[config.mk]
export PLATFORM = ihp-sg13g2
export DESIGN_NAME = div4_seq_ctrl
export DESIGN_NICKNAME = d
export VERILOG_FILES = /design/src/rtl/div4_pkg.sv /design/src/rtl/div4_seq_ctrl_add_sub.sv /design/src/rtl/div4_seq_ctrl.sv
export SDC_FILE = /design/constraint.sdc
export NUM_CORES = 1
export LEC_CHECK = 0
export ABC_CLOCK_PERIOD_IN_PS = 1800
export BUFFER_PORTS_ARGS = -buffer_cell sg13g2_buf_2
export CAP_MARGIN = 40
export CORE_AREA = 24 24 120 100
export DETAILED_ROUTE_END_ITERATION = 12
export DIE_AREA = 0 0 144 124
export GPL_ROUTABILITY_DRIVEN = 1
export PLACE_DENSITY = 0.57
export SLEW_MARGIN = 40
export SYNTH_ARGS = -nofsm -noshare
export SYNTH_HDL_FRONTEND = slang
export SYNTH_SLANG_ARGS = --single-unit
[constraint.sdc]
create_clock -name clk -period 1.8 [get_ports clk]
set_input_delay 0 -clock clk [delete_from_list [all_inputs] [get_ports clk]]
set_output_delay 0 -clock clk [all_outputs]
set_load 0.05 [all_outputs]
[src/rtl/div4_pkg.sv]
// Shared types and constants for the 4-bit sequential divide path.
package div4_pkg;

   localparam int unsigned DIV_W = 4;
   localparam int unsigned STEP_LAST = 0;
   localparam logic [DIV_W-1:0] DZ_QUOTIENT = 4'hF;

   typedef enum logic [1:0] {
      IDLE = 2'd0,
      RUN  = 2'd1,
      DONE = 2'd2
   } state_t;

endpackage

[src/rtl/div4_seq_ctrl_add_sub.sv]
// 4-bit add/sub datapath: z = x + y or x - y; carry_out is "no borrow" when subtracting.
module add_sub_4bit
   import div4_pkg::*;
(
   input  logic [DIV_W-1:0] x,
   input  logic [DIV_W-1:0] y,
   input  logic             add_sub_select,
   output logic [DIV_W-1:0] z,
   output logic             carry_out
);

   logic [DIV_W-1:0] y_eff;
   logic [DIV_W:0]   sum;

   always_comb begin
      y_eff     = y ^ {DIV_W{add_sub_select}};
      sum       = {1'b0, x} + {1'b0, y_eff} + {{DIV_W{1'b0}}, add_sub_select};
      z         = sum[DIV_W-1:0];
      carry_out = sum[DIV_W];
   end

endmodule

[src/rtl/div4_seq_ctrl.sv]
// Restoring 4-bit unsigned divider: one trial subtraction per cycle through a shared add/sub unit.
module div4_seq_ctrl
   import div4_pkg::*;
(
   input  logic             clk,
   input  logic             rst_n,
   input  logic             start,
   input  logic [DIV_W-1:0] dividend,
   input  logic [DIV_W-1:0] divisor,
   output logic             busy,
   output logic             done,
   output logic [DIV_W-1:0] quotient,
   output logic [DIV_W-1:0] remainder,
   output logic             div_by_zero
);

   state_t           state_q;
   state_t           state_d;
   logic [DIV_W-1:0] n_q;
   logic [DIV_W-1:0] d_q;
   logic [DIV_W-1:0] r_q;
   logic [DIV_W-1:0] q_q;
   logic [1:0]       step_q;

   logic [DIV_W-1:0] trial;
   logic [DIV_W-1:0] diff;
   logic             no_borrow;
   logic [DIV_W-1:0] r_next;
   logic [DIV_W-1:0] q_next;
   logic             last_step;

   // Partial remainder never exceeds 15, so the 4-bit carry alone decides each bit.
   assign trial = {r_q[DIV_W-2:0], n_q[step_q]};

   add_sub_4bit u_add_sub (
      .x              (trial),
      .y              (d_q),
      .add_sub_select (1'b1),
      .z              (diff),
      .carry_out      (no_borrow)
   );

   always_comb begin
      r_next         = no_borrow ? diff : trial;
      q_next         = q_q;
      q_next[step_q] = no_borrow;
      last_step      = (step_q == 2'(STEP_LAST));
   end

   always_ff @(posedge clk or negedge rst_n) begin
      if (!rst_n) begin
         state_q <= IDLE;
      end else begin
         state_q <= state_d;
      end
   end

   always_comb begin
      state_d = state_q;
      case (state_q)
         IDLE, DONE: begin
            if (start) begin
               state_d = (divisor == '0) ? DONE : RUN;
            end else begin
               state_d = IDLE;
            end
         end
         RUN: begin
            if (last_step) begin
               state_d = DONE;
            end
         end
         default: state_d = IDLE;
      endcase
   end

   always_comb begin
      busy = (state_q == RUN);
      done = (state_q == DONE);
   end

   always_ff @(posedge clk or negedge rst_n) begin
      if (!rst_n) begin
         n_q         <= '0;
         d_q         <= '0;
         r_q         <= '0;
         q_q         <= '0;
         step_q      <= '0;
         quotient    <= '0;
         remainder   <= '0;
         div_by_zero <= 1'b0;
      end else begin
         case (state_q)
            IDLE, DONE: begin
               if (start) begin
                  n_q         <= dividend;
                  d_q         <= divisor;
                  r_q         <= '0;
                  q_q         <= '0;
                  step_q      <= 2'd3;
                  div_by_zero <= (divisor == '0);
                  // Divide-by-zero completes straight from acceptance.
                  if (divisor == '0) begin
                     quotient  <= DZ_QUOTIENT;
                     remainder <= dividend;
                  end
               end
            end
            RUN: begin
               r_q <= r_next;
               q_q <= q_next;
               if (last_step) begin
                  quotient  <= q_next;
                  remainder <= r_next;
               end else begin
                  step_q <= step_q - 2'd1;
               end
            end
            default: ;
         endcase
      end
   end

endmodule
# After elaboration in Yosys (flattened, before gate mapping)
# Index checks and enable logic that the tools add are counted.
totals:
  reg_bits: 28
  inputBits: 11
classes:
  magnitude_cmp: 2
  bitwise: 1
  n_mux: 24
  eq_ne: 6
  add_sub_neg: 3
  reduce_logical: 10
op_table:
  columns: ["operator", "n"]
  rows:
  - ["two-way mux 4 bit", 8]
  - ["one-hot mux 4 bit (2 select lines)", 3]
  - ["two-way mux 2 bit", 5]
  - ["one-hot mux 2 bit (2 select lines)", 2]
  - ["!= test 2 bit, second input constant", 3]
  - ["one-hot mux 3 bit (2 select lines)", 1]
  - ["adder 4 x 4 -> 5 bit", 1]
  - ["adder 5 x 1 -> 5 bit, second input constant", 1]
  - ["bitwise mux 4 bit", 1]
  - ["logical NOT 2 bit", 2]
  - ["logical NOT 4 bit", 1]
  - ["NOT 4 bit", 1]
  - ["AND reduction 2 bit", 2]
  - ["AND reduction 4 bit", 1]
  - ["less-than comparator 2 x 3 -> 1 bit, second input constant", 1]
  - ["AND reduction 3 bit", 1]
  - ["binary-select mux 1 bit (select 2 bit)", 1]
  - ["demux 1 bit (select 2 bit)", 1]
  - ["equality test 2 x 1 -> 1 bit, second input constant", 1]
  - ["equality test 2 bit, second input constant", 1]
  - [">= comparator 2 x 1 -> 1 bit, second input constant", 1]
  - ["two-way mux 1 bit", 2]
  - ["!= test 2 x 1 -> 1 bit, second input constant", 1]
  - ["nonzero test 2 bit", 1]
  - ["3 further kinds", 3]

# Longest topological paths before layout
# Gate-level depths: netlist of the first run.
depth:
  ltp_word: 7
  ltp_mapped: 8
  mapped_depth_nobuf: 7

# Cells and area by module
# From an unflattened synthesis of the first run, not the netlist that was laid out.
hier_totals:
  cells_unflattened: 155
  area_unflattened_um2: 2743.1
modules_own_cells:
  columns: ["module", "cells_per_inst", "seq_area_each_um2", "area_each_um2", "instances"]
  rows:
  - ["div4_seq_ctrl", 113, 1322.7, 2305.9, 1]
  - ["add_sub_4bit", 42, 0.0, 437.2, 1]

# Worst setup path after synthesis of the first run
# No wires, ideal clock.
synth_timing:
  path_type: "register to register"
  startpoint: "reg step_q[1]"
  endpoint: "reg r_q[1]"
  setup_slack_ns: 0.715
  setup_time_ns: 0.119
  arrival_ns: 0.966
  stages_incl_launch_ff: 8
  n_path_buf: 1
  cell_sequence: "dfrbpq_1 > buf_8 > mux2_2 > nor2_2 > nor2_2 > mux2_1 > mux2_1 > a21o_1"
synth_between:
  elab_chain_len: 6
synth_lines:
  columns: ["item", "line", "text"]
  rows:
  - ["start, declared", "div4_seq_ctrl.sv:23", "logic [1:0] step_q;"]
  - ["start signal, assigned", "div4_seq_ctrl.sv:116", "step_q <= step_q - 2'd1;"]
  - ["binary-select mux 1 bit (select 2 bit)", "div4_seq_ctrl.sv:33", "assign trial = {r_q[DIV_W-2:0], n_q[step_q]};"]
  - ["two-way mux 1 bit (not written as such)", "div4_seq_ctrl.sv:33", null]
  - ["adder 4 x 4 -> 5 bit", "div4_seq_ctrl_add_sub.sv:17", "sum = {1'b0, x} + {1'b0, y_eff} + {{DIV_W{1'b0}}, add_sub_select};"]
  - ["adder 5 x 1 -> 5 bit", "div4_seq_ctrl_add_sub.sv:17", null]
  - ["two-way mux 4 bit", "div4_seq_ctrl.sv:44", "r_next = no_borrow ? diff : trial;"]
  - ["one-hot mux 3 bit (2 select lines)", "div4_seq_ctrl.sv:93", "case (state_q)"]
  - ["end signal, assigned", "div4_seq_ctrl.sv:110", "r_q <= r_next;"]
  - ["end, declared", "div4_seq_ctrl.sv:21", "logic [DIV_W-1:0] r_q;"]
# Every way passes these cells. The select of a mux whose other input is x is not followed.
# A chain may end at the register's enable or synchronous reset.

# Final worst setup path of the first run
layout_timing:
  startpoint: "reg step_q[1]"
  endpoint: "reg quotient[0]"
layout_between:
  elab_chain_len: 7
layout_lines:
  columns: ["item", "line", "text"]
  rows:
  - ["binary-select mux 1 bit (select 2 bit), or another cell as far along", "div4_seq_ctrl.sv:33", null]
  - ["two-way mux 1 bit (not written as such) or logical AND 1 bit (tied branches)", "div4_seq_ctrl.sv:33, div4_seq_ctrl.sv:46", null]
  - ["adder 4 x 4 -> 5 bit or two-way mux 1 bit (tied branches)", "div4_seq_ctrl_add_sub.sv:17, div4_seq_ctrl.sv:46", null]
  - ["adder 5 x 1 -> 5 bit or demux 1 bit (select 2 bit) (tied branches)", "div4_seq_ctrl_add_sub.sv:17, div4_seq_ctrl.sv:46", null]
  - ["bitwise mux 4 bit", "div4_seq_ctrl.sv:46", "q_next[step_q] = no_borrow;"]
  - ["two-way mux 4 bit", "div4_seq_ctrl.sv:112", "if (last_step) begin"]
  - ["one-hot mux 4 bit (2 select lines)", "div4_seq_ctrl.sv:93", null]
  - ["end signal, assigned", "div4_seq_ctrl.sv:113", "quotient <= q_next;"]
  - ["end, declared", "div4_seq_ctrl.sv:12", "output logic [DIV_W-1:0] quotient,"]
# Parallel ways exist; a longest one is shown, timed or not. The select of a mux whose other input is x is not followed.

==> results of run 1 <==
-- metrics by stage --
stage | instance area (um^2) | cells | util (%)
floorplan | 2690 | 164 | -
global placement | 2860 | 187 | 41.6
detailed placement | 2860 | 187 | 41.6
CTS | 3020 | 198 | 43.9
global route | 3040 | 199 | 44.1
finish | 3040 | 199 | 44.1
-- cell type report --
type                            instances  area, um^2
Timing Repair Buffer                   36         354
Multi-Input combinational cell        118        1220
Clock inverter                          1        5.44
Inverter                               12        65.3
Clock buffer                            5        72.6
Sequential cell                        27        1320
Fill cell                             432        3850
-- placed cells by master, fill, tap and decap left out, drive strengths merged --
master	n
nand2b	7
o21ai	22
buf	35
dfrbpq	27
nand3b	2
nor2b	4
nor3	10
nor4	1
nand2	10
dlygate4sd3	6
a21oi	5
mux2	12
or4	2
or2	4
nor2	15
inv	13
nand3	6
and3	1
nand4	3
and2	4
xnor2	1
a22oi	5
xor2	1
a21o	3
-- worst max-delay path, cell delays in order, from the launching register on --
cell	delay, ps
dfrbpq_1	290
mux2_2	240
nor2_2	90
nor3_1	70
o21ai_1	300
a22oi_1	150
-- logic make-up (layout without fill, tap and decap cells) --
| group | count (synthesis) | in the layout |
|---|---|---|
| AOI/OAI and AO/OA | 35 | 35 |
| DFF | 27 | 27 |
| muxes | 12 | 12 |
| buffers and inverters | 19 | 54 |
| xor gates and xnor gates | 2 | 2 |
| and+or+nand+nor | 69 | 69 |
-- sequential cells by signal (all words and copies together) (netlist names) --
signal and cells:
remainder 4, div_by_zero 1, n_q 4, step_q 2, quotient 4, d_q 4, q_q 3, r_q 3
state_q 2
-- synthesized netlist by cell type --
cell	number
a21o_1	3
a21oi_1	5
a22oi_1	5
and2_1	4
and3_1	1
buf_1	2
buf_2	2
buf_4	2
buf_8	1
dfrbpq_1	27
inv_1	12
mux2_1	8
mux2_2	4
nand2_1	10
nand2b_1	6
nand2b_2	1
nand3_1	6
nand3b_1	2
nand4_1	3
nor2_1	12
nor2_2	3
nor2b_1	3
nor2b_2	1
nor3_1	10
nor4_1	1
o21ai_1	22
or2_1	4
or4_1	2
xnor2_1	1
xor2_1	1
-- repair_timing --
action	in CTS	in global routing
hold endpoints to repair	5	1
resized for setup	0	0
hold buffers	5	1
-- power groups by stage --
stage	logic [mW]	clock network [mW]	registers [mW]
floorplan	0.789	0	1.40
global placement	1.11	0	1.33
detailed placement	1.12	0	1.33
CTS	1.13	0.242	1.32
global route	1.24	0.261	1.35
finish	1.14	0.232	1.32
-- final timing paths --
kind,end,startpoint,slack [ps],cells after the start
min in group clk,n_q[1],dividend[1],20,2
worst min-delay path,remainder[2],rst_n,10,1
max in group asynchronous,quotient[2],rst_n,1230,3
worst max-delay path,quotient[0],step_q[1],530,5
worst min register to register,q_q[2],q_q[2],290,2
worst max register to register,quotient[0],step_q[1],530,5
-- layer usage --
layer / vias to the layer above / part of all wire [%] / GRT usage, % / wire [um]
Metal3: 24 / 49 / 6.87 / 2560
Metal1: 658 / - / - / -
Metal4: 0 / 1.6 / 0 / 81
Metal2: 595 / 49 / 9.69 / 2550
Metal5: - / 0 / 0 / 0
==> results.toml, run 1 <==
[setup_path]
crit_path_start_kind = "register"
cp_data_required_time_ps = 1860
arrival_ps = 1330
critPathMaxFanout = 8
end_kind = "register"
critPathKind = "register to register"

[place]
dp_worst_setup_slack_ps = 571
gp_congestion = 0.489
port_buffers = 21
post-dp-hpwl_um = 4090

[pwr]
total_power_mw = 2.69
seq_power_share_pct = 49.2
power.leakage_nw = 254
vdd_drop_max_uv = 5170
powerDensity_mw_per_mm2 = 884
clock_power_share_pct = 8.6
p_comb_share_pct = 42.2
switchingPower_mw = 0.949
p_int_mw = 1.74
swShare_pct = 35.3

[sta]
setup_viol = 0
fin_hold_ws_ps = 14.0
drv_fanout = 0
tightest_slew_ps = 347
layout_setup_ws_ps = 526
rsz0062_at_grt = "false"
max_freq_mhz = 785
final_hold_viol_count = 0
slew_headroom_pct = 86.2
period_minus_slack_ps = 1270
setup-tns-final_ps = 0
drv_slew = 0
finalClockSkew_ps = 5.18
finalCritPeriodShare_pct = 70.8

[cts]
cts_tree = "done"
clock_latency_ps = 200
cts_setup_buffers = 0
htree_num_levels = 2
cts_buffers = 5
cts_root_buf = "buf_4"
numClockSinks = 27
clk_pin_slew_worst_paths_ps = 50
cts_buffer_depth = 2

[run_status]
status = "finished, final reports clean"

[floorplanning]
fp.dieW_um = 144
taps = 0
rows = 19
initial_utilization_pct = 39.1
boundaryPins = 22
die_area_mm2 = 0.0179
coreArea_mm2 = 0.00689
die_h_um = 124

[synthesis]
synth_comb_area_leader = "simple AND/OR/NAND/NOR gates"
synth_area_leader_cell = "dfrbpq_1"
synth_cells = 164
synth.top_cell.area_share_pct = 49.1
muxShareOfSynthArea_pct = 8.35
synth_area_leaders = "dfrbpq_1 (49%), o21ai_1 (7.4%), mux2_1 (5.4%)"
yosys_register_bits = 27
avgSynthCellArea_um2 = 16.4
synth-compound-area-share_pct = 12.5
synth_xor_area_share_pct = 1.08
synthSimpleGateAreaFrac_pct = 23.4
synthesis.area_mm2 = 0.00269
synth_seq_area_share_pct = 49.1
synth_cell_type_count = 30
yosys_warnings = 1
synth_nets = 175

[global_route]
grt_overflow_total = 0
grt_pass1_vias = 1300
grt_pass1_wl_um = 8350
grt_max_degree = 9
track_usage_pct = 4.06
grt_antenna_before_repair = 0

[routing]
drt_iter0_drc = 105
vias_per_cell = 6.42
wirelength_um = 5190
drc = 0
via_count = 1277
drt-pass1-iter-count = 4
wl_per_cell_um = 26.1
ant_nets = 0

[final_layout]
antennaDiodeCount = 0
drive_above_1_share_pct = 17.6
area_growth_pct = 12.9
fin_nets = 211

[job]
cap_violations = 0

[hold_path]
min_path_type = "input pin to async pin"
Power figures use the tool's default switching activity.
==> run 2, diff against run 1 <==
--- a/config.mk
+++ b/config.mk
@@ -5,14 +5,14 @@
 export SDC_FILE = /design/constraint.sdc
 export NUM_CORES = 1
 export LEC_CHECK = 0
-export ABC_CLOCK_PERIOD_IN_PS = 1800
+export ABC_CLOCK_PERIOD_IN_PS = 1000
 export BUFFER_PORTS_ARGS = -buffer_cell sg13g2_buf_2
 export CAP_MARGIN = 40
 export CORE_AREA = 24 24 120 100
 export DETAILED_ROUTE_END_ITERATION = 12
 export DIE_AREA = 0 0 144 124
 export GPL_ROUTABILITY_DRIVEN = 1
-export PLACE_DENSITY = 0.57
+export PLACE_DENSITY = 0.59
 export SLEW_MARGIN = 40
 export SYNTH_ARGS = -nofsm -noshare
 export SYNTH_HDL_FRONTEND = slang
==> constraint.sdc (replaced) <==
create_clock -name clk -period 1 [get_ports clk]
set_input_delay 0 -clock clk [delete_from_list [all_inputs] [get_ports clk]]
set_output_delay 0 -clock clk [all_outputs]
set_load 0.05 [all_outputs]
==> run 2 against run 1 <==
The flow now finishes with violations (negative setup slack). First-iteration DRC count grew 1.9%. Maximum frequency grew 17%. Total power grew 95%. Critical endpoint is now r_q[1].
==> results.toml, run 2 (synthesis results as in run 1) <==
[run_status]
status = "finished, violations left"
violations = "negative setup slack"

[hold_path]
holdPathStages = 2
whs_endpoint = "n_q[2]"
hold_start = "dividend[2]"
min_path_type = "input pin to register"

[routing]
ant_nets = 0
drt-pass1-iter-count = 4
wirelength_um = 5620
vias_per_cell = 5.79
dr_wl_metal4_um = 61
drt-metal2-wl_um = 2780
drc = 0
drt_iter0_drc = 107
wl_per_cell_um = 23.7
via_count = 1373
wl_metal3_um = 2780

[final_layout]
final_common_cell = "buf_1"
fin_nets = 249
layout_common_cells = "buf_1 (40), buf_2 (26), dfrbpq_1 (24), o21ai_1 (22), inv_1 (12)"
area_growth_pct = 26.9
stdcell_count = 237
fill_cells = 412
drive_above_1_share_pct = 24.9
antennaDiodeCount = 0
post-route-util_pct = 49.6

[setup_path]
cpPeakStageDelay_ps = 210
reg2reg_slack_ps = -90
worst_r2r_startpoint = "step_q[1]"
crit_path_cell_trace = "mux2_2 > nor2_2 > nor2_2 > mux2_1 > mux2_1 > a21o_1"
critPathMaxFanout = 3
end_kind = "register"
slowest_stage = "dfrbpq_2"
arrival_ps = 1180
cp_data_required_time_ps = 1090
r2r-end = "r_q[1]"
critPathKind = "register to register"
crit_path_start_kind = "register"
rr_worst_depth = 6

[floorplanning]
boundaryPins = 22
taps = 0
die_h_um = 124
die_area_mm2 = 0.0179
fp.dieW_um = 144
initial_utilization_pct = 39.1
rows = 19
coreArea_mm2 = 0.00689

[cts]
htree_num_levels = 2
cts_root_buf = "buf_4"
cts_buffer_depth = 2
cts_tree = "done"
cts_buffers = 5
clk_pin_slew_worst_paths_ps = 50
numClockSinks = 27
clock_latency_ps = 200

[sta]
finalCritPeriodShare_pct = 109
drv_fanout = 0
rsz0062_at_grt = "true"
layout_setup_ws_ps = -91.6
period_minus_slack_ps = 1090
slew_headroom_pct = 90.3
finalClockSkew_ps = 3.36
drv_slew = 0
tightest_slew_ps = 243
setup_viol = 5
max_freq_mhz = 916
final_hold_viol_count = 0

[job]
cap_violations = 0

[global_route]
grt_pass1_vias = 1525
grt_antenna_before_repair = 0
track_usage_pct = 4.47
grt_max_degree = 9
grt_pass1_wl_um = 9140
grt_overflow_total = 0

[place]
dp_worst_setup_slack_ps = -86.7
port_buffers = 21
gp_congestion = 0.482
dp.cells = 221
post-dp-hpwl_um = 4420

[pwr]
powerDensity_mw_per_mm2 = 1540
vdd_drop_max_uv = 8100
total_power_mw = 5.25
power.leakage_nw = 235
## run 2: worst max-delay path, delay by kind of cell, from the launching register on
kind / cells / cell delay, ps
flip-flops: 1 / 210
AND/OR/NAND/NOR: 2 / 130
AO/OA/AOI/OAI: 1 / 120
multiplexers: 3 / 520
## run 2: what timing repair did
item / in CTS / in global routing
setup buffers: 2 / 2
pin swaps: 5 / 5
cloned: 0 / 0
hold buffers: 6 / 0
endpoints found under the setup margin: 14 / 14
hold endpoints to repair: 6 / 0
resized for setup: 12 / 7
## run 2: how the worst max path moves through the flow
stage	start	to	slack [ps]	cells after the start
after floorplan	step_q[1]	r_q[1]	-70	7
after global placement	step_q[1]	r_q[1]	-70	6
after detailed placement	step_q[1]	remainder[2]	-90	6
after CTS	step_q[1]	r_q[1]	-90	6
after global routing	step_q[1]	r_q[1]	-140	6
final	step_q[1]	r_q[1]	-90	6
## run 2: through the flow
stage          hold WS, ps  cell area (um^2)  TNS (ps)
2_1_floorplan         95.6              2700      -156
3_3_place_gp           170              3130      -308
3_5_place_dp           171              3130      -516
4_1_cts               8.45              3370      -239
5_1_grt               7.39              3420      -965
6_report              12.8              3420      -277
## run 2: routing by layer
layer / share of wire (%) / vias up / global-route usage [%]
Metal5: 0 / - / 0
Metal4: 1.1 / 0 / 0.0254
Metal3: 49 / 16 / 7.91
Metal2: 49 / 626 / 10.2
Metal1: - / 731 / -
## run 2: area by class of cell
class	count	area (um^2)	share of cell area, %
clock buffer	5	72.6	2.12
clock inverter	1	5.44	0.159
inverter	12	67.1	1.96
multi-input combinational	118	1280	37.6
sequential	27	1330	38.8
timing repair buffer	74	662	19.4
## run 2: report_power, final
part	internal (mW)	switching [mW]
Clock	0.188	0.233
Sequential	2.14	0.188
Combinational	1.07	1.44
==> run 3, diff against run 2 <==
--- a/config.mk
+++ b/config.mk
@@ -8,11 +8,11 @@
 export ABC_CLOCK_PERIOD_IN_PS = 1000
 export BUFFER_PORTS_ARGS = -buffer_cell sg13g2_buf_2
 export CAP_MARGIN = 40
-export CORE_AREA = 24 24 120 100
+export CORE_AREA = 24 24 131 108
 export DETAILED_ROUTE_END_ITERATION = 12
-export DIE_AREA = 0 0 144 124
+export DIE_AREA = 0 0 155 132
 export GPL_ROUTABILITY_DRIVEN = 1
-export PLACE_DENSITY = 0.59
+export PLACE_DENSITY = 0.49
 export SLEW_MARGIN = 40
 export SYNTH_ARGS = -nofsm -noshare
 export SYNTH_HDL_FRONTEND = slang
==> run 3 against run 2 <==
The run still ends with negative setup slack unresolved. Critical path depth did not move. Worst hold slack improved by 7.2 ps. Clock skew up 2.0 ps.
==> results.toml, run 3 (synthesis results as in run 1) <==
[run_status]
status = "finished, violations left"
violations = "negative setup slack"

[pwr]
p_int_mw = 3.48
power.leakage_nw = 330
switchingPower_mw = 1.90
vdd_drop_max_uv = 9840
swShare_pct = 35.3
powerDensity_mw_per_mm2 = 1560
p_comb_share_pct = 49.1
seq_power_share_pct = 43.0
clock_power_share_pct = 7.9

[job]
cap_violations = 0

[cts]
cts_root_buf = "buf_4"
numClockSinks = 27
cts_buffers = 5
cts_tree = "done"
htree_num_levels = 2
clock_latency_ps = 200
clk_pin_slew_worst_paths_ps = 50
cts_buffer_depth = 2

[routing]
wl_per_cell_um = 25.0
via_count = 1389
drt_iter0_drc = 40
ant_nets = 0
drt-pass1-iter-count = 4
wirelength_um = 6020
vias_per_cell = 5.76
drc = 0

[sta]
drv_slew = 0
final_hold_viol_count = 0
rsz0062_at_grt = "true"
slew_headroom_pct = 92.0
finalClockSkew_ps = 5.34
tightest_slew_ps = 200
finalCritPeriodShare_pct = 115
fin_hold_ws_ps = 20.0
drv_fanout = 0
period_minus_slack_ps = 1150
setup_viol = 10
layout_setup_ws_ps = -150
max_freq_mhz = 870

[setup_path]
crit_path_start_kind = "register"
arrival_ps = 1240
critPathKind = "register to register"
end_kind = "register"
crit_path_cell_trace = "mux2_2 > nor2_2 > nor2_2 > mux2_1 > mux2_1 > a21o_1"
cp_data_required_time_ps = 1090
rr_worst_depth = 6
path_depth = 6
slowest_stage = "dfrbpq_2"
cpPeakStageDelay_ps = 210
worst-path-buf-inv = 0
cpLargestDelayFamily = "multiplexers"
critPathMaxFanout = 3

[floorplanning]
die_area_mm2 = 0.0205
initial_utilization_pct = 31.9
rows = 21
boundaryPins = 22
fp.dieW_um = 155
die_h_um = 132
coreArea_mm2 = 0.00846
taps = 0

[final_layout]
final_common_cell = "buf_1"
area_growth_pct = 28.0
antennaDiodeCount = 0
stdcell_count = 241
fin_nets = 253
post-route-util_pct = 40.8
drive_above_1_share_pct = 24.9
layout_common_cells = "buf_1 (41), buf_2 (30), dfrbpq_1 (26), o21ai_1 (22), inv_1 (11)"

[place]
gp_congestion = 0.497
post-dp-hpwl_um = 4710
dp.cells = 225
port_buffers = 21

[global_route]
track_usage_pct = 4.17
grt_max_degree = 9
grt_overflow_total = 0
grt_antenna_before_repair = 0
grt_pass1_wl_um = 9580
grt_pass1_vias = 1510

[hold_path]
holdPathStages = 4
min_path_type = "input pin to register"
-- run 3: power groups by stage --
| stage | sequential (mW) | clock (mW) | combinational [mW] |
|---|---|---|---|
| finish | 2.31 | 0.425 | 2.64 |
| global route | 2.35 | 0.474 | 2.93 |
| CTS | 2.31 | 0.441 | 2.51 |
| detailed placement | 2.32 | 0 | 2.43 |
| global placement | 2.32 | 0 | 2.40 |
| floorplan | 2.52 | 0 | 1.43 |
-- run 3: final timing paths --
check | slack [ps] | start | endpoint
worst max-delay path | -150 | step_q[1] | r_q[1]
worst min-delay path | 20 | divisor[1] | d_q[1]
worst max register to register | -150 | step_q[1] | r_q[1]
worst min register to register | 290 | q_q[3] | q_q[3]
max in group asynchronous | 680 | rst_n | remainder[2]
min in group asynchronous | 50 | rst_n | step_q[1]
-- run 3: metrics by stage --
step | cell area (um^2) | TNS, ps | setup slack (ps) | power, mW
2_1_floorplan | 2700 | -156 | -74.9 | 3.95
3_3_place_gp | 3160 | -609 | -78.4 | 4.72
3_5_place_dp | 3160 | -999 | -114 | 4.75
4_1_cts | 3350 | -846 | -110 | 5.26
5_1_grt | 3450 | -1670 | -199 | 5.75
6_report | 3450 | -965 | -150 | 5.38
-- run 3: what timing repair did --
| action | in CTS | in global routing |
|---|---|---|
| gates resized for setup | 6 | 13 |
| endpoints found under the setup margin | 14 | 20 |
| pin swaps | 3 | 8 |
| cloned | 0 | 0 |
| setup buffers | 2 | 4 |
| hold buffers | 4 | 1 |
| endpoints found under the hold margin | 4 | 1 |
-- run 3: cell type report --
type	count	area, um^2
Inverter	12	72.6
Fill cell	540	5010
Multi-Input combinational cell	118	1280
Timing Repair Buffer	78	699
Clock inverter	1	5.44
Clock buffer	5	72.6
Sequential cell	27	1320
-- run 3: worst register-to-register path, stage delays in order, from the launching register on --
cell and delay, ps:
dfrbpq_2 210, mux2_2 210, nor2_2 100, nor2_2 70
mux2_1 150, mux2_1 170, a21o_1 120
-- run 3: metal layers --
metal   wire length, um  vias to the layer above  track usage (%)
Metal3             2850                       14             6.94
Metal1                -                      742                -
Metal2             3080                      633             10.1
Metal4               87                        0           0.0443
Metal5                0                        -                0
